**src/rtl/io_user_pkg.sv**
```systemverilog
// Shared constants and helpers for the board input-conditioning block.
package io_user_pkg;

   localparam int N_SW            = 4;
   localparam int N_BTN           = 4;
   localparam int DEF_DEBOUNCE_MS = 10;
   localparam int DEF_LONG_MS     = 1000;

   function automatic int ticks_per_ms(input int clk_hz);
      return clk_hz / 1000;
   endfunction

endpackage

```
**src/rtl/io_debounce_ch.sv**
```systemverilog
// One input channel: 2-flop synchroniser, tick-quantised debounce, edge pulses.
import io_user_pkg::*;

module io_debounce_ch #(
   parameter int DEBOUNCE_MS = DEF_DEBOUNCE_MS
) (
   input  logic I_CLK_100MHZ,
   input  logic I_RST,
   input  logic I_TICK,
   input  logic I_RAW,
   output logic O_LVL,
   output logic O_RISE,
   output logic O_FALL
);

   localparam int CW = $clog2(DEBOUNCE_MS + 1);

   logic [1:0]    sync;
   logic [CW-1:0] cnt;
   logic          stable;
   logic          stable_d;
   logic          rise;
   logic          fall;

   always_ff @(posedge I_CLK_100MHZ or posedge I_RST) begin
      if (I_RST) begin
         sync     <= '0;
         cnt      <= '0;
         stable   <= 1'b0;
         stable_d <= 1'b0;
         rise     <= 1'b0;
         fall     <= 1'b0;
      end else begin
         sync <= {sync[0], I_RAW};
         // Any return to the stable level restarts the qualification window.
         if (sync[1] == stable) begin
            cnt <= '0;
         end else if (I_TICK) begin
            if (cnt == CW'(DEBOUNCE_MS - 1)) begin
               stable <= sync[1];
               cnt    <= '0;
            end else begin
               cnt <= cnt + CW'(1);
            end
         end
         stable_d <= stable;
         rise     <= stable & ~stable_d;
         fall     <= ~stable & stable_d;
      end
   end

   // stable_d is the registered level, so it lines up with the edge pulses.
   assign O_LVL  = stable_d;
   assign O_RISE = rise;
   assign O_FALL = fall;

endmodule

```
**src/rtl/io_user_inputs.sv**
```systemverilog
// Conditions Arty A7 switches and buttons: shared 1 ms tick, debounce, edge and long-press pulses.
import io_user_pkg::*;

module io_user_inputs #(
   parameter int CLK_FREQ_HZ = 100_000_000,
   parameter int DEBOUNCE_MS = DEF_DEBOUNCE_MS,
   parameter int LONG_MS     = DEF_LONG_MS
) (
   input  logic             I_CLK_100MHZ,
   input  logic             I_RST,
   input  logic [N_SW-1:0]  I_SW,
   input  logic [N_BTN-1:0] I_BTN,
   output logic [N_SW-1:0]  O_SW,
   output logic [N_SW-1:0]  O_SW_CHG,
   output logic [N_BTN-1:0] O_BTN,
   output logic [N_BTN-1:0] O_BTN_PRESS,
   output logic [N_BTN-1:0] O_BTN_RELEASE,
   output logic [N_BTN-1:0] O_BTN_LONG,
   output logic             O_TICK_1MS
);

   localparam int TPM = ticks_per_ms(CLK_FREQ_HZ);
   localparam int PW  = $clog2(TPM);
   localparam int LW  = $clog2(LONG_MS + 1);

   logic [PW-1:0]             pcnt;
   logic                      tick;
   logic [N_SW-1:0]           sw_rise;
   logic [N_SW-1:0]           sw_fall;
   logic [N_BTN-1:0][LW-1:0]  lcnt;
   logic [N_BTN-1:0]          long_p;

   always_ff @(posedge I_CLK_100MHZ or posedge I_RST) begin
      if (I_RST) pcnt <= '0;
      else if (tick) pcnt <= '0;
      else pcnt <= pcnt + PW'(1);
   end

   assign tick       = (pcnt == PW'(TPM - 1));
   assign O_TICK_1MS = tick;

   for (genvar i = 0; i < N_SW; i++) begin : g_sw
      io_debounce_ch #(.DEBOUNCE_MS(DEBOUNCE_MS)) u_ch (
         .I_CLK_100MHZ (I_CLK_100MHZ),
         .I_RST        (I_RST),
         .I_TICK       (tick),
         .I_RAW        (I_SW[i]),
         .O_LVL        (O_SW[i]),
         .O_RISE       (sw_rise[i]),
         .O_FALL       (sw_fall[i])
      );
   end

   assign O_SW_CHG = sw_rise | sw_fall;

   for (genvar i = 0; i < N_BTN; i++) begin : g_btn
      io_debounce_ch #(.DEBOUNCE_MS(DEBOUNCE_MS)) u_ch (
         .I_CLK_100MHZ (I_CLK_100MHZ),
         .I_RST        (I_RST),
         .I_TICK       (tick),
         .I_RAW        (I_BTN[i]),
         .O_LVL        (O_BTN[i]),
         .O_RISE       (O_BTN_PRESS[i]),
         .O_FALL       (O_BTN_RELEASE[i])
      );
   end

   // Saturating hold counter: the pulse fires only on the LONG_MS-1 -> LONG_MS step.
   always_ff @(posedge I_CLK_100MHZ or posedge I_RST) begin
      if (I_RST) begin
         lcnt   <= '0;
         long_p <= '0;
      end else begin
         for (int i = 0; i < N_BTN; i++) begin
            if (!O_BTN[i]) lcnt[i] <= '0;
            else if (tick && lcnt[i] != LW'(LONG_MS)) lcnt[i] <= lcnt[i] + LW'(1);
            long_p[i] <= O_BTN[i] & tick & (lcnt[i] == LW'(LONG_MS - 1));
         end
      end
   end

   assign O_BTN_LONG = long_p;

endmodule

```
**config.mk**
```make
export PLATFORM = ihp-sg13g2
export DESIGN_NAME = io_user_inputs
export DESIGN_NICKNAME = d
export VERILOG_FILES = /design/src/rtl/io_user_pkg.sv /design/src/rtl/io_debounce_ch.sv /design/src/rtl/io_user_inputs.sv
export SDC_FILE = /design/constraint.sdc
export NUM_CORES = 1
export LEC_CHECK = 0
export BUFFER_PORTS_ARGS = -buffer_cell sg13g2_buf_2
export CAP_MARGIN = 40
export CORE_AREA = 35 35 146 259
export CTS_CLUSTER_SIZE = 7
export DETAILED_ROUTE_END_ITERATION = 10
export DIE_AREA = 0 0 181 294
export PLACE_DENSITY = 0.68
export SYNTH_ARGS = -nofsm -noshare
export SYNTH_HDL_FRONTEND = slang
export SYNTH_SLANG_ARGS = --single-unit
```
**constraint.sdc**
```tcl
create_clock -name I_CLK_100MHZ -period 3.02 [get_ports I_CLK_100MHZ]
set_input_delay 0.151 -clock I_CLK_100MHZ [delete_from_list [all_inputs] [get_ports I_CLK_100MHZ]]
set_output_delay 0.151 -clock I_CLK_100MHZ [all_outputs]
set_load 0.01 [all_outputs]
```
# Word-level counts from Yosys, hierarchy flattened
# Cells that the tools add are included.
# Widths: inputs -> output; s select.
[op_classes]
n_reduce_logical = 20
eq_ne = 29
mux = 33
bitwise = 49
n_addsub = 13
[ops]
columns = ["op", "count"]
rows = [
  ["$mux 4", 24],
  ["$mux 10", 8],
  ["$add 10x1->10 const B", 4],
  ["$eq 10x10->1 const B", 4],
  ["$ne 10x10->1 const B", 4],
  ["$add 4x1->4 const B", 8],
  ["$eq 4x4->1 const B", 8],
  ["$and 1x1->1", 24],
  ["$not 1->1", 24],
  ["$reduce_and 3->1", 8],
  ["$add 17x1->17 const B", 1],
  ["$eq 17x17->1 const B", 1],
  ["$mux 17", 1],
  ["$reduce_bool 2->1", 8],
  ["$eq 1x1->1", 8],
  ["$ne 2x2->1 const B", 4],
  ["$logic_and 1x1->1", 4],
  ["$or 4x4->4", 1],
]
[word_totals]
regBits = 141
input_bits = 10
output_inout_bits = 25
word_cells = 198

# Logic depth before layout (Yosys ltp)
# Gate-level depths: netlist (run 1).
[logic_depth]
depth_word = 4
mapped_depth = 9
mapped_depth_nobuf = 6

# Modules after synthesis
# Synthesis (run 1) repeated with hierarchy kept, for this count alone.
[unflattened]
hier_cells = 619
area_unflattened_um2 = 11759.1
[by_module_without_submodules]
columns = ["mod", "area_each_um2", "n_inst", "seq_area_each_um2", "cells_per_inst"]
rows = [
  ["io_debounce_ch", 765.7, 8, 489.9, 37],
  ["io_user_inputs", 5633.7, 1, 2988.3, 323],
]

# Worst setup path after synthesis (run 1)
# No wires, ideal clock.
[synth_path]
kind = "register to register"
start = "register pcnt[9]"
end = "register g_sw[2].u_ch.stable"
t_required_ps = 2898
n_path_buf = 3
path_slack_ps = 1755
path_stages_with_launch = 9
arrival_time_ps = 1143
setup_ps = 122
synth_period_minus_slack_ps = 1265
path_cell_list = "dfrbpq_1 -> and2_1 -> and4_1 -> buf_2 -> buf_8 -> nand4_1 -> buf_2 -> nor3_1 -> mux2_1"
[synth_between]
elab_chain_len = 2
[synth_lines]
columns = ["item", "line", "source"]
rows = [
  ["start, declared", "io_user_inputs.sv:26", "logic [PW-1:0] pcnt;"],
  ["start signal, assigned", "io_user_inputs.sv:36", "else pcnt <= pcnt + PW'(1);"],
  ["$eq 17x17->1", "io_user_inputs.sv:39", "assign tick = (pcnt == PW'(TPM - 1));"],
  ["$reduce_and 3->1 (no line)", "n/a", ""],
  ["end signal, assigned", "io_debounce_ch.sv:40", "stable <= sync[1];"],
  ["end, declared", "io_debounce_ch.sv:20", "logic stable;"],
]
# No other way between the ends.
# A chain may end at the register's enable or synchronous reset.

# Final worst setup path (run 1)
[layout_path]
start = "register pcnt[1]"
end = "register g_btn[0].u_ch.stable"
[layout_between]
elab_chain_len = 2
[layout_lines]
columns = ["item", "line"]
rows = [
  ["$eq 17x17->1", "io_user_inputs.sv:39"],
  ["$reduce_and 3->1 (no line)", "n/a"],
  ["end signal, assigned", "io_debounce_ch.sv:40"],
  ["end, declared", "io_debounce_ch.sv:20"],
]
# No other way between the ends.

==> run summary, run 1 <==
===========================================================================================
Commonest register cell after synthesis                                        sg13g2_dfrbpq_1
Via density per instance                                                               6.36
Leading post-synthesis cells by instance count                                 sg13g2_dfrbpq_1, sg13g2_nor2_1, sg13g2_nand4_1
Total negative setup slack                                                             0 ns
Worst Path Max Fanout                                                                     8
Minimum period implied by the final worst setup slack                               1.96 ns
Mapped Area                                                                    0.0118 sq mm
Ratio of total power to cell area                                               352 mW/mm^2
Standby leakage power                                                                751 nW
Kind of launch point of the worst setup path                                       register
Final hold viol count                                                                     0
Crit path cell chain                                                           nand4_1 -> nor2_2 -> buf_1 -> buf_1 -> buf_1 -> nand4_1 -> nor3_1 -> mux2_1
Die outline width                                                                    181 um
Highest clock rate                                                                0.510 GHz
CTS tree                                                                              built
Hold_ws                                                                            0.109 ns
# Max-Cap Violations                                                                      0
Flip-flop and latch count after synthesis                                               141
Top-level I/O count                                                                      35
Cell count after synthesis                                                              630
Number of max-slew violations in the final report                                         0
Metal2 routed wirelength after detailed routing                                     11.4 mm
Post-synthesis net count                                                                640
Top area cells in the synthesized netlist                                      sg13g2_dfrbpq_1, sg13g2_nand4_1, sg13g2_xnor2_1, sg13g2_nor2_1, sg13g2_a21oi_1
Share of the synthesized area in the top cell type                                    58.3%
Input/output buffers                                                                     34
Remaining DRCs                                                                            0
Proportion of layout cells with a drive suffix above 1                                12.3%
Floorplan core area                                                            0.0243 sq mm
Residual overflow from global routing                                                     0
Worst-path clk slew                                                                 0.03 ns
Effective utilization at floorplan                                                    48.7%
Worst path slowest cell                                                        sg13g2_nand4_1
CTS root buffer                                                                sg13g2_buf_8
# clock sinks                                                                           141
Number of stages on the worst setup path                                                  8
Depth of the worst register-to-register path                                              8
Endpoint arrival time on the critical path                                          2.21 ns
Resize count post-CTS                                                                     0
Delay of the slowest cell on the worst path                                         0.30 ns
Worst voltage drop across the vdd grid                                            0.00328 V
Antenna diode instance count                                                              0
Setup Viol. Count Final                                                                   0
Final critical-path setup slack                                                     1.06 ns
Worst r2r dst                                                                  g_btn[0].u_ch.stable$_DFFE_PP0P_
Wire length of the first global-routing pass                                        30.5 mm
Critical Path End                                                              g_btn[0].u_ch.stable$_DFFE_PP0P_
Total setup buffers inserted after CTS                                                    0
Routed Wire Length                                                                  18.7 mm
Top cell by count, worst path                                                  sg13g2_buf_1
Relative area change from synthesis to final layout                                   15.8%
Least-Margin Pin Slew                                                              0.355 ns
Antenna Violating Nets Remaining                                                          0
Net switching power                                                                0.697 mW
Worst R2R Setup Slack                                                               1.06 ns
Last weighted congestion value of the routability-driven placer                       0.484
Reg-to-reg critical path startpoint                                            pcnt[1]$_DFF_PP0_
Routed wire per std cell                                                            25.5 um
Part of the Yosys area used for sequential elements                                   58.3%
Source-to-sink clock delay at the later pin of the worst-skew pair                  0.37 ns
Min-Delay Path Class                                                            in -> async
Wire length on Metal3                                                               6.64 mm
Count of nets after finishing                                                           733
Violated checks                                                                fanout limit
Drt first pass iters                                                                      5
CP Class                                                                         reg -> reg
Deepest level of the CTS H-tree                                                           5
Number of buffers and inverters on the critical path                                      3
# Taps                                                                                    0
Logic gate share of total power                                                        0.9%
Status                                                                         finished, violations left
Final critical-path share of the clock period                                         65.0%
Distinct cells, synth                                                                    32
Switching portion of total power                                                      14.5%
GRT Overall Usage                                                                     4.83%
Max Used Layer                                                                       Metal4
Post-layout util                                                                      56.4%
Largest net degree at the start of global routing                                        17
Power share of the sequential group                                                   52.5%
Maximum clock path buffer count                                                           3
Clock buffers created by TritonCTS                                                       49
Kind of cell adding the most delay to the critical path                        simple AND/OR/NAND/NOR gates
Overall power                                                                       4.82 mW
Top-count cell post-synth                                                      sg13g2_dfrbpq_1
Number of design-rule violations left by the first detailed-router iteration            277
Pins over their fanout limit                                                              1
Max-slew headroom                                                                     85.9%
Detailed-route via count                                                              4,671
Routed length on Metal4                                                              655 um
Detailed-placement wirelength estimate                                              13.5 mm
Via count of the first global-routing pass                                            4,685
Crit end category                                                                  register
Required time of the critical path                                                  3.27 ns
Number of synthesis warnings                                                              1
Die Footprint                                                                  0.0532 sq mm
Dpl ws                                                                              1.10 ns
Post-Route Skew                                                                  0.00822 ns
Cell Rows                                                                                58
Initial antenna violation count                                                           0
Die Y                                                                                294 um
RSZ-0062 raised after global routing                                                     no
Clock share of power                                                                  46.6%
Startpoint of the most critical setup path                                     pcnt[1]$_DFF_PP0_
Internal cell power                                                                 4.12 mW
Synthesized area divided by synthesized cell count                               18.8 sq um
Post-synth top area cell                                                       sg13g2_dfrbpq_1
===========================================================================================
worst register-to-register path, delay by kind of cell, from the launching register on:
family	cells	stage delay (ns)
multiplexers	1	0.19
flip-flops	1	0.23
AND/OR/NAND/NOR	4	0.84
buffers and inverters	3	0.60
cell type report:
| cell class | instances | area, sq um |
|---|---|---|
| fillers | 1260 | 10600 |
| flip-flops and latches | 141 | 6910 |
| multi-input cells | 410 | 4280 |
| clock buffers | 49 | 1500 |
| repair buffers | 86 | 758 |
| inverters | 35 | 192 |
| clock inverters | 13 | 70.8 |
metrics by stage:
stage	area, sq um	std cells
floorplan	11800	630
global placement	12000	664
detailed placement	12000	664
CTS	13700	734
global route	13700	734
finish	13700	734
layout by cell type, fill, tap and decap left out, drive strengths merged:
master / Yosys / routed
and3: 3 / 3
xor2: 14 / 14
dlygate4sd3: 0 / 8
dfrbpq: 141 / 141
and4: 5 / 5
nor4: 11 / 11
or3: 19 / 19
mux2: 18 / 18
buf: 44 / 127
nor2b: 31 / 31
nor3: 11 / 11
nand2b: 8 / 8
nand4: 47 / 47
and2: 15 / 15
a21oi: 39 / 39
xnor2: 34 / 34
a21o: 6 / 6
nand3: 16 / 16
o21ai: 27 / 27
nand2: 38 / 38
or4: 4 / 4
nor2: 57 / 57
inv: 35 / 48
nand3b: 2 / 2
or2: 5 / 5
power groups by stage:
stage	combinational, mW	clock [mW]	sequential [mW]
floorplan	0.0216	0	2.56
global placement	0.0376	0	2.55
detailed placement	0.0390	0	2.55
CTS	0.0454	2.27	2.53
global route	0.0488	2.36	2.53
finish	0.0445	2.25	2.53
registers in the layout, summed over array words and instances (netlist names):
register           cells
g_sw.u_ch.sync         8
g_sw.u_ch.stable       4
g_btn.u_ch.sync        8
g_btn.u_ch.cnt        16
g_btn.u_ch.O_RISE      4
g_btn.u_ch.O_FALL      4
g_btn.u_ch.O_LVL       4
g_sw.u_ch.O_FALL       4
lcnt                  40
O_BTN_LONG             4
g_sw.u_ch.O_LVL        4
g_sw.u_ch.O_RISE       4
g_sw.u_ch.cnt         16
g_btn.u_ch.stable      4
pcnt                  17
logic make-up (layout without fill, tap and decap cells):
kind of cell	after synthesis	after routing	synth area share, %
and+or+nand+nor	272	272	21.6
muxes	18	18	2.76
xor gates and xnor gates	48	48	5.89
AOI/OAI and AO/OA	72	72	5.84
DFF	141	141	58.3
buffers and inverters	79	183	5.53
how the worst min path moves through the flow:
| stage | from | endpoint | cells after the start |
|---|---|---|---|
| detailed placement | g_sw[1].u_ch.sync[0]$_DFF_PP0_ | g_sw[1].u_ch.sync[1]$_DFF_PP0_ | 0 |
| CTS | I_RST | g_btn[1].u_ch.cnt[2]$_DFFE_PP0P_ | 2 |
| floorplan | I_BTN[0] | g_btn[0].u_ch.sync[0]$_DFF_PP0_ | 0 |
| global placement | g_btn[0].u_ch.sync[0]$_DFF_PP0_ | g_btn[0].u_ch.sync[1]$_DFF_PP0_ | 0 |
| finish | I_RST | g_btn[1].u_ch.cnt[2]$_DFFE_PP0P_ | 2 |
| global route | I_RST | g_btn[1].u_ch.cnt[2]$_DFFE_PP0P_ | 2 |
timing repair:
item,CTS,global route
endpoints found under the hold margin,8,0
endpoints found under the setup margin,0,0
hold buffers,8,0
per-layer routing:
layer,GRT usage [%],vias to the layer above
Metal5,0,-
Metal4,0.374,0
Metal3,5.99,104
Metal2,13.9,2101
Metal1,-,2466
No activity file was read; power rests on OpenSTA's default activity.
==> run 2, diff against run 1 <==
clock period = 1.9 ns   (was 3.02 ns; I/O delays follow)
==> run summary, run 2 (synthesis results as in run 1) <==
===========================================================================================
Status                                                                         finished, violations left
Violated checks                                                                fanout limit
Depth of the worst register-to-register path                                              7   -1
Post-Route Skew                                                                  0.00728 ns   -0.000932 ns
Max reg flops                                                                            40   unchanged
Worst Path Max Fanout                                                                     7   -1
Relative area change from synthesis to final layout                                   16.6%
Top-level I/O count                                                                      35   unchanged
Number of buffers and inverters on the critical path                                      3   unchanged
Cell area after placement                                                      0.0121 sq mm   +0.83%
Antenna diode instance count                                                              0   unchanged
Reg with most FFs                                                                      lcnt
Final hold viol count                                                                     0   unchanged
Drt first pass iters                                                                      5   unchanged
Cell Rows                                                                                58   unchanged
Final critical-path share of the clock period                                         88.7%
Net switching power                                                                 1.10 mW   +58%
Most frequent cells in the layout                                              sg13g2_dfrbpq_1, sg13g2_nor2_1, sg13g2_buf_1
Remaining DRCs                                                                            0   unchanged
Logic gate share of total power                                                        1.0%   about the same
Detailed-placement wirelength estimate                                              13.7 mm   +1.7%
Routed wire per std cell                                                            25.1 um   -1.4%
Deepest level of the CTS H-tree                                                           5   unchanged
Input/output buffers                                                                     34   unchanged
Minimum period implied by the final worst setup slack                               1.69 ns
Die Footprint                                                                  0.0532 sq mm   unchanged
Startpoint of the most critical setup path                                     pcnt[0]$_DFF_PP0_
Die outline width                                                                    181 um   unchanged
Hold-critical path depth                                                                  2
Setup Viol. Count Final                                                                   0   unchanged
Proportion of layout cells with a drive suffix above 1                                13.0%   +0.74 points
Min-Delay Path Class                                                              in -> reg
Worst voltage drop across the vdd grid                                            0.00632 V   +93%
Via density per instance                                                               6.33   -0.49%
Largest registers                                                              lcnt: 40 flops, pcnt: 17 flops
Standby leakage power                                                                751 nW   about the same
Kind of launch point of the worst setup path                                       register
Overall power                                                                       7.65 mW   +59%
Dpl ws                                                                             0.298 ns   -0.800 ns
Routed Wire Length                                                                  18.8 mm   +0.18%
Kind of cell adding the most delay to the critical path                        simple AND/OR/NAND/NOR gates
Worst path slowest cell                                                        sg13g2_dfrbpq_1
RSZ-0062 raised after global routing                                                     no
Post-layout util                                                                      56.8%   +0.41 points
# Max-Cap Violations                                                                      0   unchanged
Clock share of power                                                                  46.5%   about the same
Number of inserted filler cells in the final layout                                   1,236   -1.9%
Maximum clock path buffer count                                                           3   unchanged
Resize count post-CTS                                                                     0   unchanged
Endpoint arrival time on the critical path                                          1.59 ns   -0.62 ns
Internal cell power                                                                 6.55 mW   +59%
Final critical-path setup slack                                                    0.215 ns   -0.842 ns
GRT Overall Usage                                                                     4.87%   +0.038 points
Via count of the first global-routing pass                                            4,670   -0.32%
Pins over their fanout limit                                                              1   unchanged
Effective utilization at floorplan                                                    48.7%   unchanged
Number of stages on the worst setup path                                                  6   -2
Area taken by multi-input logic gates                                          0.00428 sq mm   unchanged
Total negative setup slack                                                             0 ns   unchanged
CP Class                                                                         reg -> out
# clock sinks                                                                           141   unchanged
Least-Margin Pin Slew                                                              0.331 ns   -0.0232 ns
Power share of the sequential group                                                   52.5%   about the same
Crit path cell chain                                                           nand4_1 -> nor2_2 -> nand3_1 -> inv_2 -> buf_1 -> buf_2
Residual overflow from global routing                                                     0   unchanged
Ratio of total power to cell area                                               554 mW/mm^2   +58%
Switching portion of total power                                                      14.4%   -0.082 points
Number of max-slew violations in the final report                                         0   unchanged
Count of nets after finishing                                                           745   +1.6%
Clock buffers created by TritonCTS                                                       49   unchanged
Wire length of the first global-routing pass                                        30.7 mm   +0.59%
Number of design-rule violations left by the first detailed-router iteration            205   -26%
Crit end category                                                                output pin
Die Y                                                                                294 um   unchanged
Delay of the slowest cell on the worst path                                         0.24 ns   -0.06 ns
Worst-path clk slew                                                                 0.03 ns   about the same
CTS root buffer                                                                sg13g2_buf_8
Last weighted congestion value of the routability-driven placer                       0.487   +0.62%
Highest clock rate                                                                0.593 GHz
Required time of the critical path                                                  1.80 ns   -1.47 ns
Critical hold path startpoint                                                       I_SW[1]
Final design instance area without fill                                        0.0138 sq mm   +0.73%
Floorplan core area                                                            0.0243 sq mm   unchanged
Register cell area after layout                                                0.00691 sq mm   unchanged
Initial antenna violation count                                                           0   unchanged
Max-slew headroom                                                                     86.8%   +0.93 points
Most frequent standard cell in the layout excluding fill and tap cells         sg13g2_dfrbpq_1
Source-to-sink clock delay at the later pin of the worst-skew pair                  0.37 ns   about the same
Antenna Violating Nets Remaining                                                          0   unchanged
# Taps                                                                                    0   unchanged
Reg-to-reg critical path startpoint                                            pcnt[0]$_DFF_PP0_
Detailed-route via count                                                              4,724   +1.1%
Largest net degree at the start of global routing                                        17   unchanged
CTS tree                                                                              built
Total setup buffers inserted after CTS                                                    0   unchanged
===========================================================================================
## run 2: cell types whose count changed in the layout (fill, tap and decap cells not counted), sizes merged
cell  previous run  this run
buf            127       139
## run 2: worst register-to-register path, delay by kind of cell, from the launching register on
kind | cells | stage delay [ns]
buffers and inverters | 2 | 0.34
DFF | 1 | 0.24
and+or+nand+nor | 4 | 0.84
AOI/OAI and AO/OA | 1 | 0.08
## run 2: what timing repair did
| item | 4_1_cts | 5_1_grt |
|---|---|---|
| hold buffers | 8 | 0 |
| hold endpoints to repair | 8 | 0 |
| setup endpoints to repair | 0 | 0 |
## run 2: cell type report
| type | instances | share of cell area (%) |
|---|---|---|
| Inverter | 35 | 1.41 |
| Clock inverter | 13 | 0.512 |
| Sequential cell | 141 | 50.0 |
| Clock buffer | 49 | 10.9 |
| Timing Repair Buffer | 98 | 6.20 |
| Multi-Input combinational cell | 410 | 31.0 |
## run 2: through the flow
stage	std cells	hold slack (ns)
2_1_floorplan	630	0.127
3_3_place_gp	676	0.184
5_1_grt	746	0.152
4_1_cts	746	0.161
3_5_place_dp	676	0.184
6_report	746	0.190
## run 2: power by group through the flow
stage / Clock [mW] / Combinational, mW / Sequential (mW)
after CTS: 3.60 / 0.0762 / 4.02
after global placement: 0 / 0.0641 / 4.05
after floorplan: 0 / 0.0344 / 4.06
final: 3.56 / 0.0745 / 4.02
after global routing: 3.74 / 0.0820 / 4.02
after detailed placement: 0 / 0.0659 / 4.05
## run 2: metal layers
layer   share of wire, %  global-route usage, %  wire [um]  vias to the layer above
Metal5                 0                      0          0                        -
Metal4               2.7                 0.0582        515                        0
Metal3                35                   6.14       6560                      100
Metal2                62                   14.3      11700                     2123
Metal1                 -                      -          -                     2501
## run 2: path summary, 6_finish.rpt
check                      slack [ns]                              end
setup / recovery                 0.21                       O_TICK_1MS
hold / removal                   0.19   g_sw[1].u_ch.sync[0]$_DFF_PP0_
setup reg to reg                 0.26  g_sw[1].u_ch.cnt[2]$_DFFE_PP0P_
hold reg to reg                  0.19   g_sw[1].u_ch.sync[1]$_DFF_PP0_
max in group asynchronous        1.20   g_btn[0].u_ch.O_FALL$_DFF_PP0_
min in group asynchronous        0.24             lcnt[20]$_DFFE_PP0P_
